<file path="src/rtl/cnn_sched_pkg.sv">
// Shared types and default constants for the CNN stage scheduler.
package cnn_sched_pkg;

    localparam int unsigned DEF_NUM_STAGES = 4;
    localparam int unsigned DEF_TIMEOUT    = 1048575;
    localparam int unsigned DEF_TMR_W      = 20;
    localparam int unsigned FRAME_CNT_W    = 16;
    localparam int unsigned PERF_CNT_W     = 32;

    typedef enum logic [2:0] {
        ST_IDLE,
        ST_ISSUE,
        ST_WAIT,
        ST_DONE,
        ST_ERR
    } sched_state_e;

endpackage

</file>
<file path="src/rtl/sched_timeout_timer.sv">
// WAIT-state watchdog: counts enabled cycles and flags expiry on the
// TIMEOUT-th enabled cycle since the last clear.
module sched_timeout_timer
    import cnn_sched_pkg::*;
#(
    parameter int unsigned TIMEOUT = DEF_TIMEOUT,
    parameter int unsigned TMR_W   = DEF_TMR_W
) (
    input  logic clk_i,
    input  logic rst_ni,
    input  logic clear_i,
    input  logic enable_i,
    output logic expired_o
);

    localparam logic [TMR_W-1:0] LAST = TMR_W'(TIMEOUT - 1);

    logic [TMR_W-1:0] cnt_q, cnt_d;

    // Next count: clear has priority, count saturates at the expiry value.
    always_comb begin
        cnt_d = cnt_q;
        if (clear_i) begin
            cnt_d = '0;
        end else if (enable_i && (cnt_q != LAST)) begin
            cnt_d = cnt_q + TMR_W'(1);
        end
    end

    // Count register with synchronous active-low reset.
    always_ff @(posedge clk_i) begin
        if (!rst_ni) begin
            cnt_q <= '0;
        end else begin
            cnt_q <= cnt_d;
        end
    end

    assign expired_o = enable_i && (cnt_q == LAST);

endmodule

</file>
<file path="src/rtl/cnn_stage_scheduler.sv">
// Frame sequencer for the CNN pipeline: issues one-hot start pulses to each
// stage in turn, waits for its ready, tracks one pending request and keeps
// sticky error flags. Optional macro CNN_SCHED_PERF_EN adds a per-frame
// cycle counter driving last_frame_cycles (constant 0 when undefined).
module cnn_stage_scheduler
    import cnn_sched_pkg::*;
#(
    parameter int unsigned NUM_STAGES = DEF_NUM_STAGES,
    parameter int unsigned TIMEOUT    = DEF_TIMEOUT,
    parameter int unsigned TMR_W      = DEF_TMR_W
) (
    input  logic                   clk_in,
    input  logic                   rst_n,
    input  logic                   frame_req,
    input  logic                   err_clr,
    input  logic [NUM_STAGES-1:0]  stage_ready,
    output logic [NUM_STAGES-1:0]  stage_start,
    output logic                   busy,
    output logic                   frame_done,
    output logic [FRAME_CNT_W-1:0] frame_cnt,
    output logic                   err_timeout,
    output logic                   err_spurious,
    output logic                   err_overrun,
    output logic [PERF_CNT_W-1:0]  last_frame_cycles
);

    localparam int unsigned      IDX_W    = (NUM_STAGES > 1) ? $clog2(NUM_STAGES) : 1;
    localparam logic [IDX_W-1:0] LAST_IDX = IDX_W'(NUM_STAGES - 1);

    sched_state_e           state_q, state_d;
    logic [IDX_W-1:0]       idx_q, idx_d;
    logic                   pending_q, pending_d;
    logic [FRAME_CNT_W-1:0] fcnt_q, fcnt_d;
    logic                   err_to_q, err_to_d;
    logic                   err_sp_q, err_sp_d;
    logic                   err_ov_q, err_ov_d;

    logic [NUM_STAGES-1:0]  idx_onehot;
    logic                   ready_hit;
    logic                   spurious_evt;
    logic                   overrun_evt;
    logic                   timeout_evt;
    logic                   tmr_clear;
    logic                   tmr_en;
    logic                   tmr_expired;

    sched_timeout_timer #(
        .TIMEOUT (TIMEOUT),
        .TMR_W   (TMR_W)
    ) u_timer (
        .clk_i     (clk_in),
        .rst_ni    (rst_n),
        .clear_i   (tmr_clear),
        .enable_i  (tmr_en),
        .expired_o (tmr_expired)
    );

    // Decode the current stage index and classify incoming ready pulses.
    always_comb begin
        idx_onehot        = '0;
        idx_onehot[idx_q] = 1'b1;
        ready_hit         = (state_q == ST_WAIT) && stage_ready[idx_q];
        spurious_evt      = (state_q == ST_WAIT) ? |(stage_ready & ~idx_onehot)
                                                 : |stage_ready;
    end

    // Next-state, stage index, pending request and error events.
    always_comb begin
        state_d     = state_q;
        idx_d       = idx_q;
        pending_d   = pending_q;
        fcnt_d      = fcnt_q;
        tmr_clear   = 1'b0;
        tmr_en      = 1'b0;
        overrun_evt = 1'b0;
        timeout_evt = 1'b0;

        if ((state_q == ST_ISSUE) || (state_q == ST_WAIT) || (state_q == ST_DONE)) begin
            if (frame_req) begin
                if (pending_q) begin
                    overrun_evt = 1'b1;
                end else begin
                    pending_d = 1'b1;
                end
            end
        end

        case (state_q)
            ST_IDLE: begin
                if (frame_req) begin
                    state_d = ST_ISSUE;
                    idx_d   = '0;
                end
            end
            ST_ISSUE: begin
                tmr_clear = 1'b1;
                state_d   = ST_WAIT;
            end
            ST_WAIT: begin
                tmr_en = 1'b1;
                // A ready that lands on the expiry cycle still advances.
                if (ready_hit) begin
                    if (idx_q == LAST_IDX) begin
                        state_d = ST_DONE;
                        fcnt_d  = fcnt_q + FRAME_CNT_W'(1);
                    end else begin
                        state_d = ST_ISSUE;
                        idx_d   = idx_q + IDX_W'(1);
                    end
                end else if (tmr_expired) begin
                    state_d     = ST_ERR;
                    timeout_evt = 1'b1;
                end
            end
            ST_DONE: begin
                // A request arriving here either starts the next frame or,
                // if one was already pending, is dropped as an overrun.
                pending_d = 1'b0;
                if (pending_q || frame_req) begin
                    state_d = ST_ISSUE;
                    idx_d   = '0;
                end else begin
                    state_d = ST_IDLE;
                end
            end
            ST_ERR: begin
                if (err_clr) begin
                    state_d   = ST_IDLE;
                    idx_d     = '0;
                    pending_d = 1'b0;
                end
            end
            default: begin
                state_d = ST_IDLE;
                idx_d   = '0;
            end
        endcase
    end

    // Sticky flags: err_clr wins over a same-cycle set.
    always_comb begin
        err_to_d = err_clr ? 1'b0 : (err_to_q | timeout_evt);
        err_sp_d = err_clr ? 1'b0 : (err_sp_q | spurious_evt);
        err_ov_d = err_clr ? 1'b0 : (err_ov_q | overrun_evt);
    end

    // Control state registers with synchronous active-low reset.
    always_ff @(posedge clk_in) begin
        if (!rst_n) begin
            state_q   <= ST_IDLE;
            idx_q     <= '0;
            pending_q <= 1'b0;
            fcnt_q    <= '0;
            err_to_q  <= 1'b0;
            err_sp_q  <= 1'b0;
            err_ov_q  <= 1'b0;
        end else begin
            state_q   <= state_d;
            idx_q     <= idx_d;
            pending_q <= pending_d;
            fcnt_q    <= fcnt_d;
            err_to_q  <= err_to_d;
            err_sp_q  <= err_sp_d;
            err_ov_q  <= err_ov_d;
        end
    end

    assign stage_start  = (state_q == ST_ISSUE) ? idx_onehot : '0;
    assign busy         = (state_q != ST_IDLE);
    assign frame_done   = (state_q == ST_DONE);
    assign frame_cnt    = fcnt_q;
    assign err_timeout  = err_to_q;
    assign err_spurious = err_sp_q;
    assign err_overrun  = err_ov_q;

`ifdef CNN_SCHED_PERF_EN
    logic [PERF_CNT_W-1:0] perf_q, perf_d;
    logic [PERF_CNT_W-1:0] last_q, last_d;

    // Frame cycle counter: starts at 1 on the first ISSUE, saturates, and
    // is captured while in DONE so the first ISSUE and DONE both count.
    always_comb begin
        perf_d = perf_q;
        last_d = last_q;
        if ((state_d == ST_ISSUE) && ((state_q == ST_IDLE) || (state_q == ST_DONE))) begin
            perf_d = PERF_CNT_W'(1);
        end else if ((state_q == ST_ISSUE) || (state_q == ST_WAIT)) begin
            if (perf_q != '1) begin
                perf_d = perf_q + PERF_CNT_W'(1);
            end
        end
        if (state_q == ST_DONE) begin
            last_d = perf_q;
        end
    end

    // Performance registers with synchronous active-low reset.
    always_ff @(posedge clk_in) begin
        if (!rst_n) begin
            perf_q <= '0;
            last_q <= '0;
        end else begin
            perf_q <= perf_d;
            last_q <= last_d;
        end
    end

    assign last_frame_cycles = last_q;
`else
    assign last_frame_cycles = '0;
`endif

endmodule

</file>
<file path="config.mk">
export PLATFORM = asap7
export DESIGN_NAME = cnn_stage_scheduler
export DESIGN_NICKNAME = d
export VERILOG_FILES = /design/src/rtl/cnn_sched_pkg.sv /design/src/rtl/sched_timeout_timer.sv /design/src/rtl/cnn_stage_scheduler.sv
export SDC_FILE = /design/constraint.sdc
export NUM_CORES = 1
export LEC_CHECK = 0
export ABC_AREA = 1
export BUFFER_PORTS_ARGS = -buffer_cell BUFx2_ASAP7_75t_R
export CAP_MARGIN = 10
export CORE_MARGIN = 2
export CORE_UTILIZATION = 25
export CORNER = TC
export CTS_CLUSTER_SIZE = 28
export DETAILED_ROUTE_END_ITERATION = 8
export HOLD_SLACK_MARGIN = 12.0
export PLACE_DENSITY_LB_ADDON = 0.12
export SETUP_SLACK_MARGIN = 5.0
export SLEW_MARGIN = 20
export SYNTH_ARGS = -nofsm -noshare
export SYNTH_HDL_FRONTEND = slang
export SYNTH_HIERARCHICAL = 1
export SYNTH_MINIMUM_KEEP_SIZE = 0
export SYNTH_SLANG_ARGS = --single-unit
</file>
<file path="constraint.sdc">
# times in ps, capacitances in fF
create_clock -name clk_in -period 330 [get_ports clk_in]
set_input_delay 49.5 -clock clk_in [delete_from_list [all_inputs] [get_ports clk_in]]
set_output_delay 49.5 -clock clk_in [all_outputs]
set_load 2 [all_outputs]
</file>
==> metrics.yaml, run 1 <==
p_leak_nw: 44.9
busiest_layer: "M2"
diodes: 0
async_flop_share: 0
portBuffers: 32
synth_ff_type: "DFFHQNx1"
root_buffer: "BUFx4"
grt_pass1_vias: 3425
min_period_ps: 304
final-seq-area_um2: 13.1
cp_slowest_cell: "DFFHQNx1"
grt.overflow.total: 0
wirelength_um: 1080
cts_resized: 0
grt_max_degree: 19
yosysMostFrequentCell: "NOR2x1"
clk_path_buf_depth: 2
yosysSeqAreaShare: 0.256
dp.cells: 586
fin_cells: 594
ys_ff_latch: 45
worstMarginPinSlew_ps: 133
hpwl_um: 862
crit_buf_inv: 3
drive_gt1_frac: 0.198
slew_headroom: 0.586
dr.first_iter.drc_count: 42
synth_area_leaders: "DFFHQNx1 (26%), AOI21x1 (12%), NOR2x1 (12%)"
gp_congestion: 0.526
post-route-drc-count: 0
p_sw_uw: 111
min_path_type: "in2reg"
core_area_um2: 200
pwr-share-comb: 0.210
vdd_drop_max_mv: 1.33
rsz0062_at_grt: "false"
crit_fanout: 6
pwr-share-seq: 0.505
die_y_um: 18.3
die_x_um: 18.3
max_freq_mhz: 3290
initial_core_util: 0.256
synth_cell_types: 33
clock_sink_count: 45
finalClockSkew_ps: 4.41
cp.arrival_ps: 255
cp-start-kind: "register"
path_cells: "INVx1, AND3x1, BUFx3, AND2x2, BUFx2"
grt_use_m3: 0.0783
avgRoutedWirePerCell_um: 1.81
startpoint: "state_q[0]"
antenna_left: 0
grt_pass1_wl_um: 1740
final_nets: 497
grt.total_usage: 0.0397
critical_path.top_delay_family: "buffers and inverters"
ctsHoldBuffers: 0
final_max_slew_viol_count: 0
clock_latency_ps: 60
clk_pin_slew_ps: 29
cts_made_buffers: 5
dieArea_um2: 336
pin_count: 65
gr-usage-m2: 0.0886
period_share: 0.922
clockPowerShare: 0.285
tns_ps: 0
routedLengthm2_um: 463
finalPower_uw: 331
setup_viol: 0
required_ps: 281
hold_viol: 0
wl_m3_um: 516
multi_input_area_um2: 31.3
synth_top_area_frac: 0.256
syn_inst: 452
r2r-start: "state_q[1]"
num_rows: 52
status: "finished clean"
h-tree-depth: 2
post-synth-top-area-cell: "DFFHQNx1"
areaGrowthSynthToFinish_pct: 9.27
cts_setup_buffers: 0
slowest_delay_ps: 60
swShare: 0.336
syn_avg_cell_area_um2: 0.113
nFillCells: 1007
p_int_uw: 220
power_density_nw_per_um2: 5910
use_m4: 0.0117
crit_type: "reg2out"
synth.cell_area_um2: 51.3
cap_viol_max_count: 0
via_count: 3423
via_per_inst: 5.76
worstHoldStart: "err_clr"
yosys-top-cells-count: "NOR2x1 (69), INVx1 (66), NAND2x1 (54), AOI21x1 (52), DFFHQNx1 (45)"
worstSetupEndpointType: "output port"
dr.pass1.iters: 3
routed-wl-m4_um: 48
rrSetupSlack_ps: 32
yosys_warnings: 33
cts_tree: "built"
cell families after synthesis:
family / after synthesis / synth area share
buf+inv: 112 / 0.133
other cells: 1 / 0.000853
flops: 45 / 0.256
compound gates: 96 / 0.217
xor+xnor: 10 / 0.0313
simple gates: 188 / 0.362
through the flow:
stage	hold WS [ps]	cell area (µm²)	utilization	setup slack, ps
after floorplan	51.6	52.6	-	59.8
after global placement	53.2	55.3	0.276	44.3
after detailed placement	53.7	55.3	0.276	38.5
after CTS	15.4	56.0	0.280	20.7
after global routing	14.9	56.0	0.280	10.1
final	19.0	56.0	0.280	25.8
sequential cells by signal (all words and copies together), names as in the netlist:
name and count:
u_timer/cnt_q 20, frame_cnt 16, state_q 3, idx_q 2
err_overrun 1, err_spurious 1, err_timeout 1, pending_q 1
final cells by class:
cell class,instances,area share
sequential,45,0.234
tap,104,0.0541
clock buffer,6,0.0104
clock inverter,2,0.00312
tie,32,0.0250
timing repair buffer,44,0.0624
inverter,67,0.0525
multi-input combinational,294,0.558
tightest hold or removal path: stages:
cell and delay [ps]:
BUFx2 17, OR4x1 19, AOI21x1 10
power groups by stage:
| stage | registers (mW) | clock network [mW] | logic, mW |
|---|---|---|---|
| finish | 0.167 | 0.0945 | 0.0695 |
| global route | 0.167 | 0.104 | 0.0743 |
| CTS | 0.167 | 0.0994 | 0.0700 |
| detailed placement | 0.174 | 0 | 0.0697 |
| global placement | 0.174 | 0 | 0.0700 |
| floorplan | 0.174 | 0 | 0.0678 |
worst paths after layout:
path / to / cells past startpoint
setup / recovery: stage_start[3] / 5
hold / removal: state_q[2] / 3
setup reg to reg: u_timer/cnt_q[19] / 8
hold reg to reg: err_overrun / 1
cell usage in the layout (no fill, tap or decap), drive strengths merged, types with 3 or more instances in the layout:
master and instances:
OAI21 24, OR2 5, AND2 15, NOR3 12, DFFHQN 45, AND4 4
NOR2 71, AND3 7, BUF 50, OA21 6, AOI22 3, NAND3 10
XOR2 9, INV 69, TIELO 32, OR3 3, AOI21 52, AO21 7
NAND2 59
per-layer routing:
| metal | vias to the layer above | share of wire |
|---|---|---|
| M6 | 0 | 0 |
| M7 | - | 0 |
| M1 | 1432 | - |
| M5 | 0 | 0.043 |
| M3 | 110 | 0.48 |
| M2 | 1832 | 0.43 |
| M4 | 49 | 0.045 |
Power figures use the tool's default switching activity.
==> run 2, diff against run 1 <==
Settings changed: CORE_UTILIZATION 25 to 58, RECOVER_POWER set to 25.
==> run 2 against run 1 <==
  * Cell count decreased by 6.7%
  * Via count increased by 1.1%
  * Non-clock buffer count decreased by 3
  * Worst setup slack got worse by 0.15 ps
  * Clock power decreased by 20%
  * Largest cell class unchanged
==> metrics.yaml, run 2 (synthesis gave the netlist of run 1 again) <==
status: "finished clean"
finalPower_uw: 310
p_int_uw: 209
nFillCells: 524
final_core_util: 0.635
via_count: 3462
dr.pass1.iters: 4
crit_path_end: "frame_cnt[14]"
pwr-share-seq: 0.538
post-route-drc-count: 0
final_max_slew_viol_count: 0
avgRoutedWirePerCell_um: 1.68
dr.first_iter.drc_count: 42
top_register: "u_timer/cnt_q"
min_period_ps: 304
tns_ps: 0
swShare: 0.327
crit_fanout: 9
hold_ws_ps: 19.8
cts_made_buffers: 5
clock_latency_ps: 56
cap_viol_max_count: 0
antenna_left: 0
grt_pass1_wl_um: 1560
design_area_um2: 54.5
rsz0062_at_grt: "false"
grt_pass1_vias: 3337
areaGrowthSynthToFinish_pct: 6.20
dieArea_um2: 180
initial_core_util: 0.598
hpwl_um: 750
gp_congestion: 0.531
fin_cells: 554
pre_cts_ws_ps: 30.7
worstReg2RegEnd: "frame_cnt[14]"
clockPowerShare: 0.244
pin_count: 65
ctsHoldBuffers: 0
cts_resized: 0
core_area_um2: 85.8
wirelength_um: 929
pwr-share-comb: 0.219
grt_max_degree: 19
root_buffer: "BUFx2"
p_sw_uw: 101
dp.cells: 547
period_share: 0.922
clk_path_buf_depth: 2
slew_headroom: 0.575
p_leak_nw: 43.9
power_density_nw_per_um2: 5700
grt.overflow.total: 0
setup_ws_ps: 25.7
portBuffers: 32
die_x_um: 13.4
final_cell_mix: "NOR2x1 (69), INVx1 (66), NAND2x1 (54), AOI21x1 (52), DFFHQNx1 (45)"
worstSetupEndpointType: "register"
drive_gt1_frac: 0.191
h-tree-depth: 2
final_common_cell: "NOR2x1"
required_ps: 371
r2r-start: "idx_q[1]"
hold_viol: 0
setup_viol: 0
crit_type: "reg2reg"
worstMarginPinSlew_ps: 136
die_y_um: 13.4
startpoint: "idx_q[1]"
clock_sink_count: 45
finalClockSkew_ps: 5.71
r2r_cells: 8
clk_pin_slew_ps: 39
max_freq_mhz: 3290
min_path_type: "in2reg"
cts_tree: "built"
diodes: 0
cp.arrival_ps: 345
grt.total_usage: 0.0641
largest_reg_flops: 20
cts_setup_buffers: 0
vdd_drop_max_mv: 2.25
final_nets: 494
via_per_inst: 6.25
rrSetupSlack_ps: 26
cp-start-kind: "register"
num_rows: 34
placed_cell_area_um2: 53.9
-- run 2: cell count changes in the layout (fill, tap and decap cells not counted) --
cell / before / now
BUFx4f: 0 / 1
INVx3: 1 / 0
INVx5: 1 / 0
BUFx2: 33 / 38
BUFx6f: 2 / 1
BUFx4: 5 / 0
BUFx3: 10 / 8
-- run 2: worst min-delay path by stage --
stage,startpoint,to,slack [ps],cells after the start
2_1_floorplan,err_overrun,err_overrun,52,1
5_1_grt,err_clr,state_q[2],17,3
4_1_cts,err_clr,state_q[2],18,3
6_report,err_clr,state_q[2],20,3
3_3_place_gp,err_timeout,err_timeout,53,1
3_5_place_dp,err_timeout,err_timeout,54,1
-- run 2: layout make-up --
type | instances | area, µm² | share of cell area
multi-input combinational | 294 | 31.3 | 0.574
inverter | 67 | 2.95 | 0.0541
sequential | 45 | 13.1 | 0.241
tap | 68 | 1.98 | 0.0364
tie | 32 | 1.40 | 0.0257
clock buffer | 7 | 0.554 | 0.0102
timing repair buffer | 41 | 3.18 | 0.0584
-- run 2: worst max-delay path, stage by stage, from the launching register on --
cell      delay (ps)
DFFHQNx1          72
INVx1             31
NOR2x1            29
NAND2x1           22
OAI21x1           16
OAI21x1           48
BUFx3             43
NAND2x1           14
AOI21x1           12
-- run 2: metal layers --
metal	track usage	wire, µm	up-vias	part of all wire
M7	0	0	-	0
M6	0	0	0	0
M5	0.0138	30	0	0.032
M4	0.0194	66	50	0.071
M3	0.137	475	164	0.51
M2	0.138	357	1823	0.38
M1	-	-	1425	-
-- run 2: power groups by stage --
stage                     registers [mW]  logic [mW]  clock network (mW)
after floorplan                    0.174      0.0678                   0
after global placement             0.174      0.0671                   0
after detailed placement           0.174      0.0675                   0
after CTS                          0.167      0.0678              0.0769
after global routing               0.167      0.0718              0.0816
final                              0.167      0.0678              0.0756
==> run 3, diff against run 2 <==
Settings changed: PLACE_DENSITY_LB_ADDON 0.12 to 0.15.
==> run 3 against run 2 <==
  * Clock power is 3.0% higher
  * Clock skew is 0.74 ps higher
  * Critical endpoint is now stage_start[0]
  * Worst setup slack worse by 5.9 ps
  * Count of clock-buffer cells in the layout is 1 lower
  * Sequential share of layout area hardly changed
  * Routed wire length is 3.6% lower
  * Highest routed layer unchanged
  * Sequential power hardly changed
  * First-iteration DRC count is 48% higher
  * Total power is 0.53% higher
  * Largest cell class unchanged
  * Fmax is 1.9% lower
  * Die area stayed put
==> metrics.yaml, run 3 (synthesis gave the netlist of run 1 again) <==
h-tree-depth: 2
cts_resized: 0
wirelength_um: 896
cts_setup_buffers: 0
grt_max_degree: 20
largest_reg_flops: 20
grt_pass1_wl_um: 1520
gp_congestion: 0.529
grt_pass1_vias: 3333
design_area_um2: 54.6
placed_cell_area_um2: 54.0
period_share: 0.940
min_path_type: "in2reg"
clk_path_buf_depth: 2
post-route-drc-count: 0
r2r_cells: 8
setup_viol: 0
grt.overflow.total: 0
crit_buf_inv: 2
initial_core_util: 0.598
via_per_inst: 6.12
die_x_um: 13.4
hpwl_um: 739
dieArea_um2: 180
worstSetupEndpointType: "output port"
final_nets: 494
grt.total_usage: 0.0625
portBuffers: 32
vdd_drop_max_mv: 1.85
min_period_ps: 310
ctsHoldBuffers: 0
avgRoutedWirePerCell_um: 1.61
tns_ps: 0
worstHoldStart: "err_clr"
cts_tree: "built"
r2r-start: "idx_q[1]"
rrSetupSlack_ps: 25
final_common_cell: "NOR2x1"
p_int_uw: 206
swShare: 0.339
crit_type: "reg2out"
clock_latency_ps: 58
drive_gt1_frac: 0.193
finalClockSkew_ps: 6.45
critical_path.top_delay_family: "simple AND/OR/NAND/NOR gates"
dr.first_iter.drc_count: 62
clock_sink_count: 45
path_cells: "BUFx2, AND3x1, AND2x2, BUFx2"
required_ps: 281
slowest_delay_ps: 63
dr.pass1.iters: 2
max_freq_mhz: 3220
slew_headroom: 0.614
cts_made_buffers: 5
pwr-share-seq: 0.535
worstHoldEndpoint: "state_q[2]"
top_register: "u_timer/cnt_q"
p_sw_uw: 106
num_rows: 34
cpMostUsedCell: "BUFx2"
crit_fanout: 7
root_buffer: "BUFx2"
die_y_um: 13.4
power_density_nw_per_um2: 5720
areaGrowthSynthToFinish_pct: 6.40
cap_viol_max_count: 0
worstMarginPinSlew_ps: 123
worstReg2RegEnd: "frame_cnt[15]"
pin_count: 65
hold_viol: 0
clockPowerShare: 0.250
via_count: 3397
finalPower_uw: 312
antenna_left: 0
core_area_um2: 85.8
final_cell_mix: "NOR2x1 (69), INVx1 (66), NAND2x1 (54), AOI21x1 (52), DFFHQNx1 (45)"
p_leak_nw: 44.1
status: "finished clean"
cp-start-kind: "register"
pwr-share-comb: 0.215
holdPathStages: 3
cp.arrival_ps: 261
cp_slowest_cell: "DFFHQNx1"
clk_pin_slew_ps: 46
diodes: 0
rsz0062_at_grt: "false"
final_max_slew_viol_count: 0
run 3: worst max-delay path by stage:
stage               slack, ps        endpoint  depth (start not counted)       start
floorplan                  60   frame_cnt[11]                          7    idx_q[0]
global placement           36    frame_cnt[9]                          8    idx_q[1]
detailed placement         31   frame_cnt[15]                          8    idx_q[1]
CTS                        24  stage_start[3]                          4  state_q[2]
global route               10  stage_start[1]                          4  state_q[2]
finish                     20  stage_start[0]                          4  state_q[2]
run 3: power by group through the flow:
stage,Clock [mW],Combinational (mW),Sequential [mW]
finish,0.0779,0.0672,0.167
global route,0.0850,0.0712,0.167
CTS,0.0800,0.0670,0.167
detailed placement,0,0.0668,0.174
global placement,0,0.0665,0.174
floorplan,0,0.0678,0.174
run 3: layout make-up:
type | count | area [µm²]
Sequential cell | 45 | 13.1
Inverter | 67 | 2.95
Timing Repair Buffer | 41 | 3.22
Clock buffer | 6 | 0.437
Tie cell | 32 | 1.40
Fill cell | 471 | 31.2
Tap cell | 68 | 1.98
Multi-Input combinational cell | 294 | 31.3
Clock inverter | 2 | 0.175
run 3: worst min-delay path, delay by kind of cell:
family	cells	cell delay, ps
AND/OR/NAND/NOR	1	18
buffers and inverters	1	17
AO/OA/AOI/OAI	1	9
run 3: layer usage:
layer,share of wire,up-vias,global-route usage,wire [µm]
M7,0,-,0,0
M6,0,0,0,0
M5,0.033,0,0.0154,30
M4,0.071,42,0.0185,64
M3,0.51,136,0.132,454
M2,0.39,1793,0.135,347
M1,-,1426,-,-
run 3: per-stage QoR:
step	util	hold WS [ps]	setup WS (ps)	std cells
finish	0.636	14.9	19.7	555
global route	0.636	13.3	10.2	555
CTS	0.637	13.6	23.9	555
detailed placement	0.629	53.8	31.3	547
global placement	0.629	53.0	36.5	547
floorplan	-	51.6	59.8	483
